**config.mk**
```make
export PLATFORM = ihp-sg13g2
export DESIGN_NAME = axi4_wr_burst_split
export DESIGN_NICKNAME = d
export VERILOG_FILES = /design/src/rtl/axi4_wr_burst_split.sv
export SDC_FILE = /design/constraint.sdc
export NUM_CORES = 1
export LEC_CHECK = 0
export ABC_CLOCK_PERIOD_IN_PS = 2200
export BUFFER_PORTS_ARGS = -buffer_cell sg13g2_buf_2
export CORE_MARGIN = 17
export CORE_UTILIZATION = 48
export CTS_CLUSTER_DIAMETER = 150
export DETAILED_ROUTE_END_ITERATION = 10
export GPL_TIMING_DRIVEN = 0
export PLACE_DENSITY = 0.7
export SLEW_MARGIN = 20
export SYNTH_ARGS = -nofsm -noshare
export SYNTH_HDL_FRONTEND = slang
export SYNTH_SLANG_ARGS = --single-unit
```
**constraint.sdc**
```tcl
create_clock -name clock -period 2.2 [get_ports clock]
set_input_delay 0.11 -clock clock [delete_from_list [all_inputs] [get_ports clock]]
set_output_delay 0.11 -clock clock [all_outputs]
set_load 0.02 [all_outputs]
```
**src/rtl/axi4_wr_burst_split.sv**
```systemverilog
// Splits one large write request into AXI4 bursts bounded by MAX_BURST and 4KB pages.
// Each burst leaves as one {id, addr, len} stream word; out_tlast flags the request's final burst.
module axi4_wr_burst_split #(
   parameter int ASIZE     = 32,
   parameter int IDSIZE    = 4,
   parameter int LSIZE     = 8,
   parameter int DSIZE     = 32,
   parameter int MAX_BURST = 256,
   parameter int TSIZE     = 32
) (
   input  logic                          clock,
   input  logic                          rst_n,
   input  logic                          req_valid,
   output logic                          req_ready,
   input  logic [IDSIZE-1:0]             req_id,
   input  logic [ASIZE-1:0]              req_addr,
   input  logic [TSIZE-1:0]              req_beats,
   output logic                          out_tvalid,
   input  logic                          out_tready,
   output logic [IDSIZE+ASIZE+LSIZE-1:0] out_tdata,
   output logic                          out_tlast,
   output logic                          busy
);

   localparam int BPB  = DSIZE / 8;
   localparam int BOFF = $clog2(BPB);
   // Wide enough for remain, MAX_BURST and the 4KB page beat count without overflow
   localparam int CW   = ((TSIZE > 13) ? TSIZE : 13) + 1;
   localparam logic [ASIZE-1:0] AMASK = ~ASIZE'(BPB - 1);

   typedef enum logic [1:0] {IDLE, CALC, SEND} state_t;

   state_t            state, state_next;
   logic [IDSIZE-1:0] id;
   logic [ASIZE-1:0]  addr;
   logic [TSIZE-1:0]  remain;
   logic [CW-1:0]     nb;
   logic [CW-1:0]     nb_c, to_4k, remain_w;
   logic              accept, done;

   always_ff @(posedge clock or negedge rst_n) begin
      if (!rst_n) begin
         state     <= IDLE;
         busy      <= 1'b0;
         req_ready <= 1'b0;
      end else begin
         state     <= state_next;
         busy      <= (state_next != IDLE);
         req_ready <= (state_next == IDLE);
      end
   end

   always_comb begin
      accept     = req_valid && req_ready;
      remain_w   = CW'(remain);
      to_4k      = CW'((13'd4096 - {1'b0, addr[11:0]}) >> BOFF);
      nb_c       = remain_w;
      if (CW'(MAX_BURST) < nb_c) nb_c = CW'(MAX_BURST);
      if (to_4k < nb_c)          nb_c = to_4k;
      done       = (remain_w == nb);
      state_next = state;
      case (state)
         IDLE: if (accept && req_beats != '0) state_next = CALC;
         CALC: state_next = SEND;
         SEND: if (out_tready) state_next = done ? IDLE : CALC;
         default: state_next = IDLE;
      endcase
   end

   assign out_tvalid = (state == SEND);

   always_ff @(posedge clock or negedge rst_n) begin
      if (!rst_n) begin
         id        <= '0;
         addr      <= '0;
         remain    <= '0;
         nb        <= '0;
         out_tdata <= '0;
         out_tlast <= 1'b0;
      end else begin
         case (state)
            IDLE: if (accept) begin
               id     <= req_id;
               addr   <= req_addr & AMASK;
               remain <= req_beats;
            end
            CALC: begin
               nb        <= nb_c;
               out_tdata <= {id, addr, LSIZE'(nb_c - CW'(1))};
               out_tlast <= (remain_w == nb_c);
            end
            SEND: if (out_tready) begin
               addr   <= addr + (ASIZE'(nb) << BOFF);
               remain <= remain - TSIZE'(nb);
            end
            default: ;
         endcase
      end
   end

endmodule

```
==> flow_metrics.tcl, run 1 <==
set metrics [dict create \
    synth_ff_type "dfrbpq_1" \
    synthTopCellsByArea "dfrbpq_1 (40%), o21ai_1 (7.5%), mux2_1 (4.5%), nand2_1 (4.5%), nor2_1 (4.0%)" \
    area_growth_pct 28.1 \
    period_minus_slack_ns 2.13 \
    status "finished, violations left" \
    hold_class "in2reg" \
    drt-total-wl_microns 43100 \
    ys_seq_area_share_pct 40.5 \
    fillers 1521 \
    cts_max_level 5 \
    cpLargestDelayFamily "compound AO/OA/AOI/OAI gates" \
    clock_sinks 122 \
    worstPathArrival_ns 2.36 \
    worst_pin_slew_ns 0.315 \
    synth_area_sq_um 14800 \
    clk_path_buf_depth 3 \
    crit_path_cell_trace "buf_8 -> buf_4 -> and3_1 -> o21ai_1 -> a221oi_1 -> o21ai_1 -> buf_2 -> a221oi_1 -> buf_2 -> buf_8 -> buf_8 -> nand4_1 -> nor2_1 -> o21ai_1 -> a221oi_1" \
    finalCritPeriodShare_pct 97.0 \
    max_freq_mhz 469 \
    nWellTaps 0 \
    clock_skew_ns 0.0158 \
    setup_slack_ns 0.0657 \
    failed_checks "max-fanout violations" \
    ys_warn_count 1 \
    p_leak_uw 0.815 \
    placementRows 45 \
    start_util_pct 49.7 \
    ant_nets 0 \
    path_class "reg2reg" \
    cp-start-kind "flip-flop" \
    holdWs_ns 0.00855 \
    crit_buf_inv 6 \
    die_h_microns 209 \
    yosysTopAreaCellShare_pct 40.5 \
    overflow 0 \
    drv_fanout 1 \
    cts_tree "built" \
    synth_cell_types 37 \
    avgRoutedWirePerCell_microns 32.4 \
    worstPathRequired_ns 2.42 \
    synthCells 1009 \
    io_pins 120 \
    fin_util_pct 63.7 \
    vias_per_cell 6.71 \
    powerDensity_nw_per_um2 737 \
    hpwl_microns 33100 \
    die_w_microns 209 \
    grt_max_degree 17 \
    final_nets 1396 \
    dp.cells 1215 \
    antenna_cells 0 \
    root_buffer "buf_8" \
    cp_slowest_cell "a221oi_1" \
    hold_viol 0 \
    setup_viol 0 \
    drive_above_1_share_pct 18.0 \
    grt_antenna_before_repair 0 \
    routabilityCongestion 0.533 \
    grt_pass1_wl_microns 64500 \
    cp_max_fo 8 \
    rsz0062_at_grt "true" \
    first_iter_violations 672 \
    yosys.area.top_type "dfrbpq_1" \
    dieArea_sq_um 43900 \
    ys_ff_latch 122 \
    io_buffers 115 \
    grt_pass1_vias 8835 \
    end_kind "flip-flop" \
    clk_pin_slew_ns 0.02 \
    avgSynthCellArea_sq_um 14.6 \
    slew_headroom_pct 87.4 \
    drt-pass1-iter-count 5 \
    layout.cells.non_filler 1328 \
    drv_cap 0 \
    totalNegativeSetupSlack_ns 0 \
    route.detailed.drc 0 \
    clk_latency_ns 0.38 \
    pre_cts_ws_ns -0.108 \
    grt_usage_pct 12.8 \
    synth_commonest_cells "dfrbpq_1 (122), o21ai_1 (122), nand2_1 (92)" \
    cts_made_buffers 49 \
    drv_slew 0 \
    vias 8915 \
    ir_drop_uv 10600 \
    core_sq_um 29700 \
    slowest_delay_ns 0.21 \
]
-- worst register-to-register path: stages, from the launching register on --
cell      delay [ns]
dfrbpq_1        0.18
buf_8           0.08
buf_4           0.11
and3_1          0.13
o21ai_1         0.10
a221oi_1        0.22
o21ai_1         0.11
buf_2           0.10
a221oi_1        0.15
buf_2           0.15
buf_8           0.09
buf_8           0.08
nand4_1         0.13
nor2_1          0.12
o21ai_1         0.08
a221oi_1        0.15
-- stage by stage --
| step | instance area [sq um] | total power (uW) |
|---|---|---|
| 3_5_place_dp | 16500 | 10600 |
| 2_1_floorplan | 14800 | 8600 |
| 6_report | 18900 | 13900 |
| 5_1_grt | 18900 | 14600 |
| 3_3_place_gp | 15800 | 10200 |
| 4_1_cts | 18700 | 13700 |
-- state kept, by name (all words and copies together) (netlist names) --
name,cells
addr,30
busy,1
id,4
nb,9
out_tdata,42
out_tlast,1
remain,32
req_ready,1
state,2
-- power breakdown --
part / total (uW) / switching [uW] / internal (uW)
sequential: 4930 / 445 / 4490
clock: 3060 / 902 / 2160
combinational: 5940 / 3560 / 2380
total: 13900 / 4910 / 9030
-- layout make-up --
| cell class | instances | area (sq um) | area share [%] |
|---|---|---|---|
| Buffer | 105 | 1010 | 5.32 |
| Clock buffer | 49 | 1500 | 7.95 |
| Clock inverter | 6 | 32.7 | 0.173 |
| Inverter | 37 | 203 | 1.07 |
| Multi-Input combinational cell | 744 | 7630 | 40.3 |
| Sequential cell | 122 | 5980 | 31.6 |
| Tie cell | 2 | 14.5 | 0.0767 |
| Timing Repair Buffer | 263 | 2550 | 13.5 |
-- path summary, 6_finish.rpt --
check | startpoint | to | slack (ns) | cells past startpoint
min reg2reg | out_tdata[7] | out_tdata[7] | 0.28 | 2
max in group asynchronous | rst_n | state[0] | 1.18 | 5
min | req_beats[5] | remain[5] | 0.009 | 3
min in group asynchronous | rst_n | remain[7] | 0.20 | 2
max | nb[0] | addr[28] | 0.07 | 15
max reg2reg | nb[0] | addr[28] | 0.07 | 15
-- kinds of logic (layout without fill, tap and decap cells) --
group	count (synthesis)	after routing	synth area share [%]
AND/OR/NAND/NOR	448	448	28.3
AO/OA/AOI/OAI	231	231	15.7
multiplexers	37	37	4.55
other	1	2	0.0491
buffers and inverters	142	460	8.18
XOR/XNOR	28	28	2.75
flip-flops	122	122	40.5
-- timing repair --
action,4_1_cts,5_1_grt
pin swaps,2,17
setup buffers,2,14
hold endpoints to repair,41,1
hold buffers,41,1
setup endpoints to repair,14,44
gates resized for setup,5,23
-- metal layers --
metal,GRT usage (%),wire length (microns),up-vias
Metal1,-,-,4287
Metal4,0.490,2820,15
Metal3,20.9,19700,413
Metal5,0.110,164,-
Metal2,31.0,20400,4200
-- layout by cell type, fill, tap and decap left out, types with 17 or more instances in the layout --
master,instances
nor3_1,24
nand3_1,55
dfrbpq_1,122
buf_16,17
a21o_1,22
buf_8,39
inv_1,42
nor2_1,80
nand4_1,28
a21oi_1,43
and2_1,18
nor4_1,29
mux2_1,37
xnor2_1,20
o21ai_1,122
buf_1,158
nand2b_1,29
buf_2,146
a22oi_1,26
nand2_1,91
dlygate4sd3_1,42
and3_1,21
No activity file was read; power rests on OpenSTA's default activity.
==> run 2, diff against run 1 <==
Settings changed: CORE_UTILIZATION 48 to 30, PLACE_DENSITY 0.7 to unset.
==> run 2 against run 1 <==
- the run still ends with max-fanout violations unresolved
- combinational power increased by 3%
- via count increased by 1.5%
- largest cell class unchanged
- sequential share of layout area decreased by 0.50 points
- total power increased by 1.3%
- highest routed layer unchanged
- largest power group unchanged
- core utilization decreased by 24 points
- clock-buffer cell count unchanged
- first-iteration DRC count decreased by 7.1%
- final cell count increased by 1.4%
- register-to-register slack improved by 0.03 ns
- setup slack improved by 0.027 ns
- critical path depth unchanged
==> flow_metrics.tcl, run 2 (synthesis gave the netlist of run 1 again) <==
set metrics [dict create \
    layout.cells.non_filler 1347 \
    dieArea_sq_um 65500 \
    pre_cts_ws_ns -0.103 \
    path_class "reg2reg" \
    avgRoutedWirePerCell_microns 33.7 \
    route.detailed.drc 0 \
    io_buffers 115 \
    fillers 3039 \
    ant_nets 0 \
    worst_pin_slew_ns 0.363 \
    grt_antenna_before_repair 0 \
    area_growth_pct 30.2 \
    end_kind "flip-flop" \
    setup_viol 0 \
    largestRegisters "out_tdata (42), remain (32), addr (30)" \
    clk_latency_ns 0.38 \
    hold_viol 0 \
    grt_pass1_vias 8859 \
    cp_max_fo 8 \
    slowest_delay_ns 0.21 \
    vias 9045 \
    failed_checks "max-fanout violations" \
    power.total_uw 14100 \
    worstPathRequired_ns 2.42 \
    drive_above_1_share_pct 18.1 \
    p_leak_uw 1.96 \
    crit_path_cell_trace "buf_8 -> buf_4 -> and3_1 -> o21ai_1 -> a221oi_1 -> o21ai_1 -> buf_2 -> a221oi_1 -> buf_2 -> buf_8 -> buf_4 -> nand4_1 -> nor2_1 -> o21ai_1 -> a221oi_1" \
    status "finished, violations left" \
    fin_util_pct 39.6 \
    hpwl_microns 36000 \
    clk_path_buf_depth 3 \
    die_w_microns 256 \
    pwr-share-clk_pct 21.6 \
    overflow 0 \
    nWellTaps 0 \
    rsz0062_at_grt "true" \
    start_util_pct 30.4 \
    first_iter_violations 624 \
    grt_usage_pct 8.98 \
    largest_reg_flops 42 \
    cp_slowest_cell "a221oi_1" \
    hold_class "in2reg" \
    drv_fanout 1 \
    io_pins 120 \
    finalCritPeriodShare_pct 95.8 \
    placementRows 58 \
    cts_max_level 5 \
    switching_power_uw 5020 \
    r2r_setup_slack_ns 0.09 \
    r2r_cells 15 \
    cts_tree "built" \
    slew_headroom_pct 85.5 \
    final_cell_mix "buf_1 (170), buf_2 (137), o21ai_1 (122), dfrbpq_1 (122), nand2_1 (91)" \
    switching_share_pct 35.5 \
    routabilityCongestion 0.533 \
    regMostFlops "out_tdata" \
    drv_cap 0 \
    layout_commonest_cell "buf_1" \
    clock_sinks 122 \
    reg2reg_to "addr[28]" \
    clock_skew_ns 0.0179 \
    worstPathArrival_ns 2.33 \
    crit_start "nb[0]" \
    cts_made_buffers 49 \
    vias_per_cell 6.71 \
    sequentialPowerShare_pct 34.9 \
    setup_slack_ns 0.0924 \
    power.internal_uw 9110 \
    clk_pin_slew_ns 0.03 \
    dp.cells 1216 \
    pwr-share-comb_pct 43.5 \
    grt_pass1_wl_microns 66400 \
    powerDensity_nw_per_um2 735 \
    period_minus_slack_ns 2.11 \
    grt_max_degree 17 \
    drt-total-wl_microns 45400 \
    drv_slew 0 \
    core_sq_um 48500 \
    cp-start-kind "flip-flop" \
    drt-pass1-iter-count 4 \
    final_nets 1415 \
    die_h_microns 256 \
    max_freq_mhz 474 \
    antenna_cells 0 \
    ir_drop_uv 24600 \
    root_buffer "buf_8" \
    regToRegStartpoint "nb[0]" \
    crit_path_end "addr[28]" \
]
==> run 2: what timing repair did <==
action | in CTS | in global routing
gates resized for setup | 7 | 32
endpoints found under the setup margin | 23 | 57
hold buffers | 50 | 1
hold endpoints to repair | 50 | 1
pin swaps | 5 | 14
setup buffers | 5 | 20
==> run 2: area by class of cell <==
| cell class | count | area, sq um | share of cell area, % |
|---|---|---|---|
| buffer | 105 | 1010 | 5.27 |
| clock inverter | 6 | 32.7 | 0.170 |
| multi-input combinational | 744 | 7680 | 39.9 |
| clock buffer | 49 | 1500 | 7.82 |
| tie | 2 | 14.5 | 0.0755 |
| sequential | 122 | 5980 | 31.1 |
| timing repair buffer | 282 | 2800 | 14.6 |
| inverter | 37 | 207 | 1.08 |
==> run 2: worst min-delay path by stage <==
stage / startpoint / cells after the start / to
floorplan: rst_n / 0 / addr[10]
global placement: out_tdata[12] / 2 / out_tdata[12]
detailed placement: out_tdata[16] / 2 / out_tdata[16]
CTS: req_addr[10] / 4 / addr[10]
global route: req_beats[25] / 4 / remain[25]
finish: req_beats[6] / 3 / remain[6]
==> run 2: power by group through the flow <==
| stage | logic, uW | clock network, uW | registers (uW) |
|---|---|---|---|
| after floorplan | 3560 | 0 | 5040 |
| after global placement | 5280 | 0 | 4930 |
| after detailed placement | 5690 | 0 | 4950 |
| after CTS | 5810 | 3060 | 4930 |
| after global routing | 6630 | 3180 | 5010 |
| final | 6140 | 3060 | 4930 |
==> run 2: metal layers <==
| layer | vias up | GRT usage [%] | wire, microns |
|---|---|---|---|
| Metal2 | 4285 | 21.6 | 22000 |
| Metal3 | 419 | 14.7 | 20500 |
| Metal5 | - | 0 | 72 |
| Metal4 | 4 | 0.337 | 2810 |
| Metal1 | 4337 | - | - |
==> run 2: per-stage QoR <==
stage | TNS, ns | cell area, sq um | hold WS, ns
floorplan | 0 | 14800 | 0.206
global placement | 0 | 15800 | 0.273
detailed placement | -0.689 | 16500 | 0.276
CTS | 0 | 18900 | 0.00204
global route | -0.0430 | 19200 | 0.0201
finish | 0 | 19200 | 0.0238
==> run 2: worst max-delay path, delay by kind of cell, from the launching register on <==
family | cells | cell delay, ns
flops | 1 | 0.19
buf+inv | 6 | 0.62
simple gates | 3 | 0.37
compound gates | 6 | 0.78
==> run 3, diff against run 2 <==
Settings changed: ABC_AREA set to 1.
==> run 3 against run 2 <==
- the flow finishes with violations (max-fanout violations, negative setup slack)
- highest routed layer unchanged
- combinational power fell by 8.0%
- total power fell by 2.4%
- maximum frequency fell by 15%
- critical path type unchanged
==> flow_metrics.tcl, run 3 <==
set metrics [dict create \
    pre_cts_ws_ns -0.573 \
    routabilityCongestion 0.527 \
    cp_slowest_cell "dfrbpq_1" \
    crit_buf_inv 6 \
    core_sq_um 44100 \
    worst_pin_slew_ns 0.358 \
    ant_nets 0 \
    synth_area_sq_um 13500 \
    root_buffer "buf_8" \
    worstPathRequired_ns 2.45 \
    synth_commonest_cells "nand2_1 (129), dfrbpq_1 (122), inv_1 (119)" \
    placementRows 55 \
    grt_max_degree 17 \
    powerDensity_nw_per_um2 746 \
    synth_cell_types 32 \
    hpwl_microns 29300 \
    rsz0062_at_grt "true" \
    drv_cap 0 \
    setup_slack_ns -0.279 \
    cp_max_fo 7 \
    crit_start "remain[21]" \
    path_class "reg2reg" \
    vias 8335 \
    synthCells 996 \
    overflow 0 \
    whs_endpoint "addr[2]" \
    avgRoutedWirePerCell_microns 29.0 \
    dp.cells 1171 \
    hold_class "in2reg" \
    drt-total-wl_microns 40400 \
    reg2reg_to "out_tdata[6]" \
    layout.cells.non_filler 1394 \
    placed_area_sq_um 15000 \
    pwr-share-comb_pct 41.0 \
    first_iter_violations 451 \
    antenna_cells 0 \
    cpMostUsedCell "nand2_2" \
    drive_above_1_share_pct 22.2 \
    clk_pin_slew_ns 0.03 \
    die_w_microns 246 \
    clk_latency_ns 0.37 \
    drv_slew 0 \
    cts_made_buffers 49 \
    route.metal4.wl_microns 2580 \
    p_leak_uw 1.71 \
    r2r_setup_slack_ns -0.28 \
    r2r_cells 28 \
    avgSynthCellArea_sq_um 13.6 \
    grt_antenna_before_repair 0 \
    grt_usage_pct 8.73 \
    setup_viol 20 \
    yosysMostFrequentCell "nand2_1" \
    regMostFlops "out_tdata" \
    io_buffers 115 \
    regToRegStartpoint "remain[21]" \
    synthTopCellsByArea "dfrbpq_1 (44%), o21ai_1 (7.5%), nand2_1 (6.9%), nor2_1 (6.3%), a21oi_1 (6.0%)" \
    cpLargestDelayFamily "simple AND/OR/NAND/NOR gates" \
    ys_ff_latch 122 \
    slowest_delay_ns 0.19 \
    power.total_uw 13800 \
    power.internal_uw 8930 \
    end_kind "flip-flop" \
    cts_max_level 5 \
    yosysTopAreaCellShare_pct 44.1 \
    ys_seq_area_share_pct 44.1 \
    nWellTaps 0 \
    start_util_pct 30.7 \
    period_minus_slack_ns 2.48 \
    die_h_microns 246 \
    drt-pass1-iter-count 4 \
    pwr-share-clk_pct 22.3 \
    route.detailed.drc 0 \
    wl_metal2_microns 20400 \
    hold_viol 0 \
    hold-path-cell-count 3 \
    vias_per_cell 5.98 \
    clock_sinks 122 \
    worstHoldStart "req_addr[2]" \
    ir_drop_uv 44100 \
    dieArea_sq_um 60700 \
    grt_pass1_vias 8399 \
    worstPathArrival_ns 2.73 \
    ys_warn_count 1 \
    max_freq_mhz 403 \
    clock_skew_ns 0.00668 \
    area_growth_pct 36.6 \
    drv_fanout 1 \
    switching_share_pct 35.3 \
    metal3_length_microns 17400 \
    sequentialPowerShare_pct 36.7 \
    slew_headroom_pct 85.7 \
    failed_checks "max-fanout violations, negative setup slack" \
    fin_area_sq_um 18500 \
    io_pins 120 \
    status "finished, violations left" \
    largestRegisters "out_tdata (42), remain (32), addr (30)" \
    clk_path_buf_depth 3 \
    switching_power_uw 4860 \
    final_cell_mix "buf_1 (221), buf_2 (137), inv_1 (119)" \
    yosys.area.top_type "dfrbpq_1" \
    largest_reg_flops 42 \
    layout_commonest_cell "buf_1" \
    grt_pass1_wl_microns 60200 \
    fin_util_pct 41.9 \
    finalCritPeriodShare_pct 113 \
    final_nets 1462 \
    cts_tree "built" \
    cp-start-kind "flip-flop" \
    synth_ff_type "dfrbpq_1" \
]
==> run 3: changes by cell type after synthesis, sizes merged, moves of 13 or more <==
cell / before / now
inv: 37 / 121
nand4: 28 / 14
nor3: 30 / 14
nor4: 36 / 10
and3: 21 / 0
a22oi: 26 / 11
a21oi: 45 / 92
nor2: 82 / 128
buf: 105 / 55
and2: 18 / 1
a221oi: 16 / 3
nand2: 93 / 146
mux2: 37 / 4
==> run 3: what timing repair did <==
| item | CTS | global route |
|---|---|---|
| hold buffers | 28 | 0 |
| pin swaps | 37 | 43 |
| setup buffers | 159 | 35 |
| endpoints found under the setup margin | 40 | 60 |
| hold endpoints to repair | 28 | 0 |
| resized for setup | 45 | 59 |
==> run 3: logic make-up after synthesis <==
| family | synth area share (%) |
|---|---|
| buffers and inverters | 8.16 |
| XOR/XNOR | 4.29 |
| AND/OR/NAND/NOR | 25.0 |
| flip-flops | 44.1 |
| other | 0.0536 |
| AO/OA/AOI/OAI | 17.9 |
| multiplexers | 0.536 |
==> run 3: power by group through the flow <==
stage	Sequential, uW	Combinational (uW)	Clock (uW)
final	5070	5650	3070
after global routing	5160	6270	3210
after CTS	5050	5440	3080
after detailed placement	5020	4750	0
after global placement	5020	4450	0
after floorplan	5130	2940	0
==> run 3: routing by layer <==
layer	vias to the layer above	GRT usage [%]	part of all wire (%)
Metal3	338	13.6	43
Metal4	4	0.571	6.4
Metal1	4169	-	-
Metal2	3824	21.6	50
Metal5	-	0	0.15
==> run 3: worst max-delay path by stage <==
stage                         to  slack [ns]  cells past startpoint
floorplan              out_tlast        0.09                     25
global placement       out_tlast       -0.35                     25
detailed placement     out_tlast       -0.57                     26
CTS                 out_tdata[6]       -0.13                     28
global route        out_tdata[6]       -0.41                     29
finish              out_tdata[6]       -0.28                     28
==> run 3: worst register-to-register path, delay by kind of cell (launching register included) <==
family | cells | stage delay [ns]
buf+inv | 6 | 0.59
simple gates | 21 | 1.49
flops | 1 | 0.19
compound gates | 1 | 0.10
==> run 3: per-stage QoR <==
step,hold slack [ns],setup TNS [ns]
3_5_place_dp,0.282,-7.45
6_report,0.0213,-2.22
5_1_grt,0.00937,-5.33
3_3_place_gp,0.274,-3.60
4_1_cts,0.00148,-0.713
2_1_floorplan,0.207,0
==> run 3: layout make-up <==
cell class                      count  area, sq um
Multi-Input combinational cell    697         6690
Inverter                          121          684
Fill cell                        2793        25600
Sequential cell                   122         6000
Timing Repair Buffer              343         3110
Clock inverter                      6         32.7
Buffer                             54          457
Clock buffer                       49         1500
Tie cell                            2         14.5
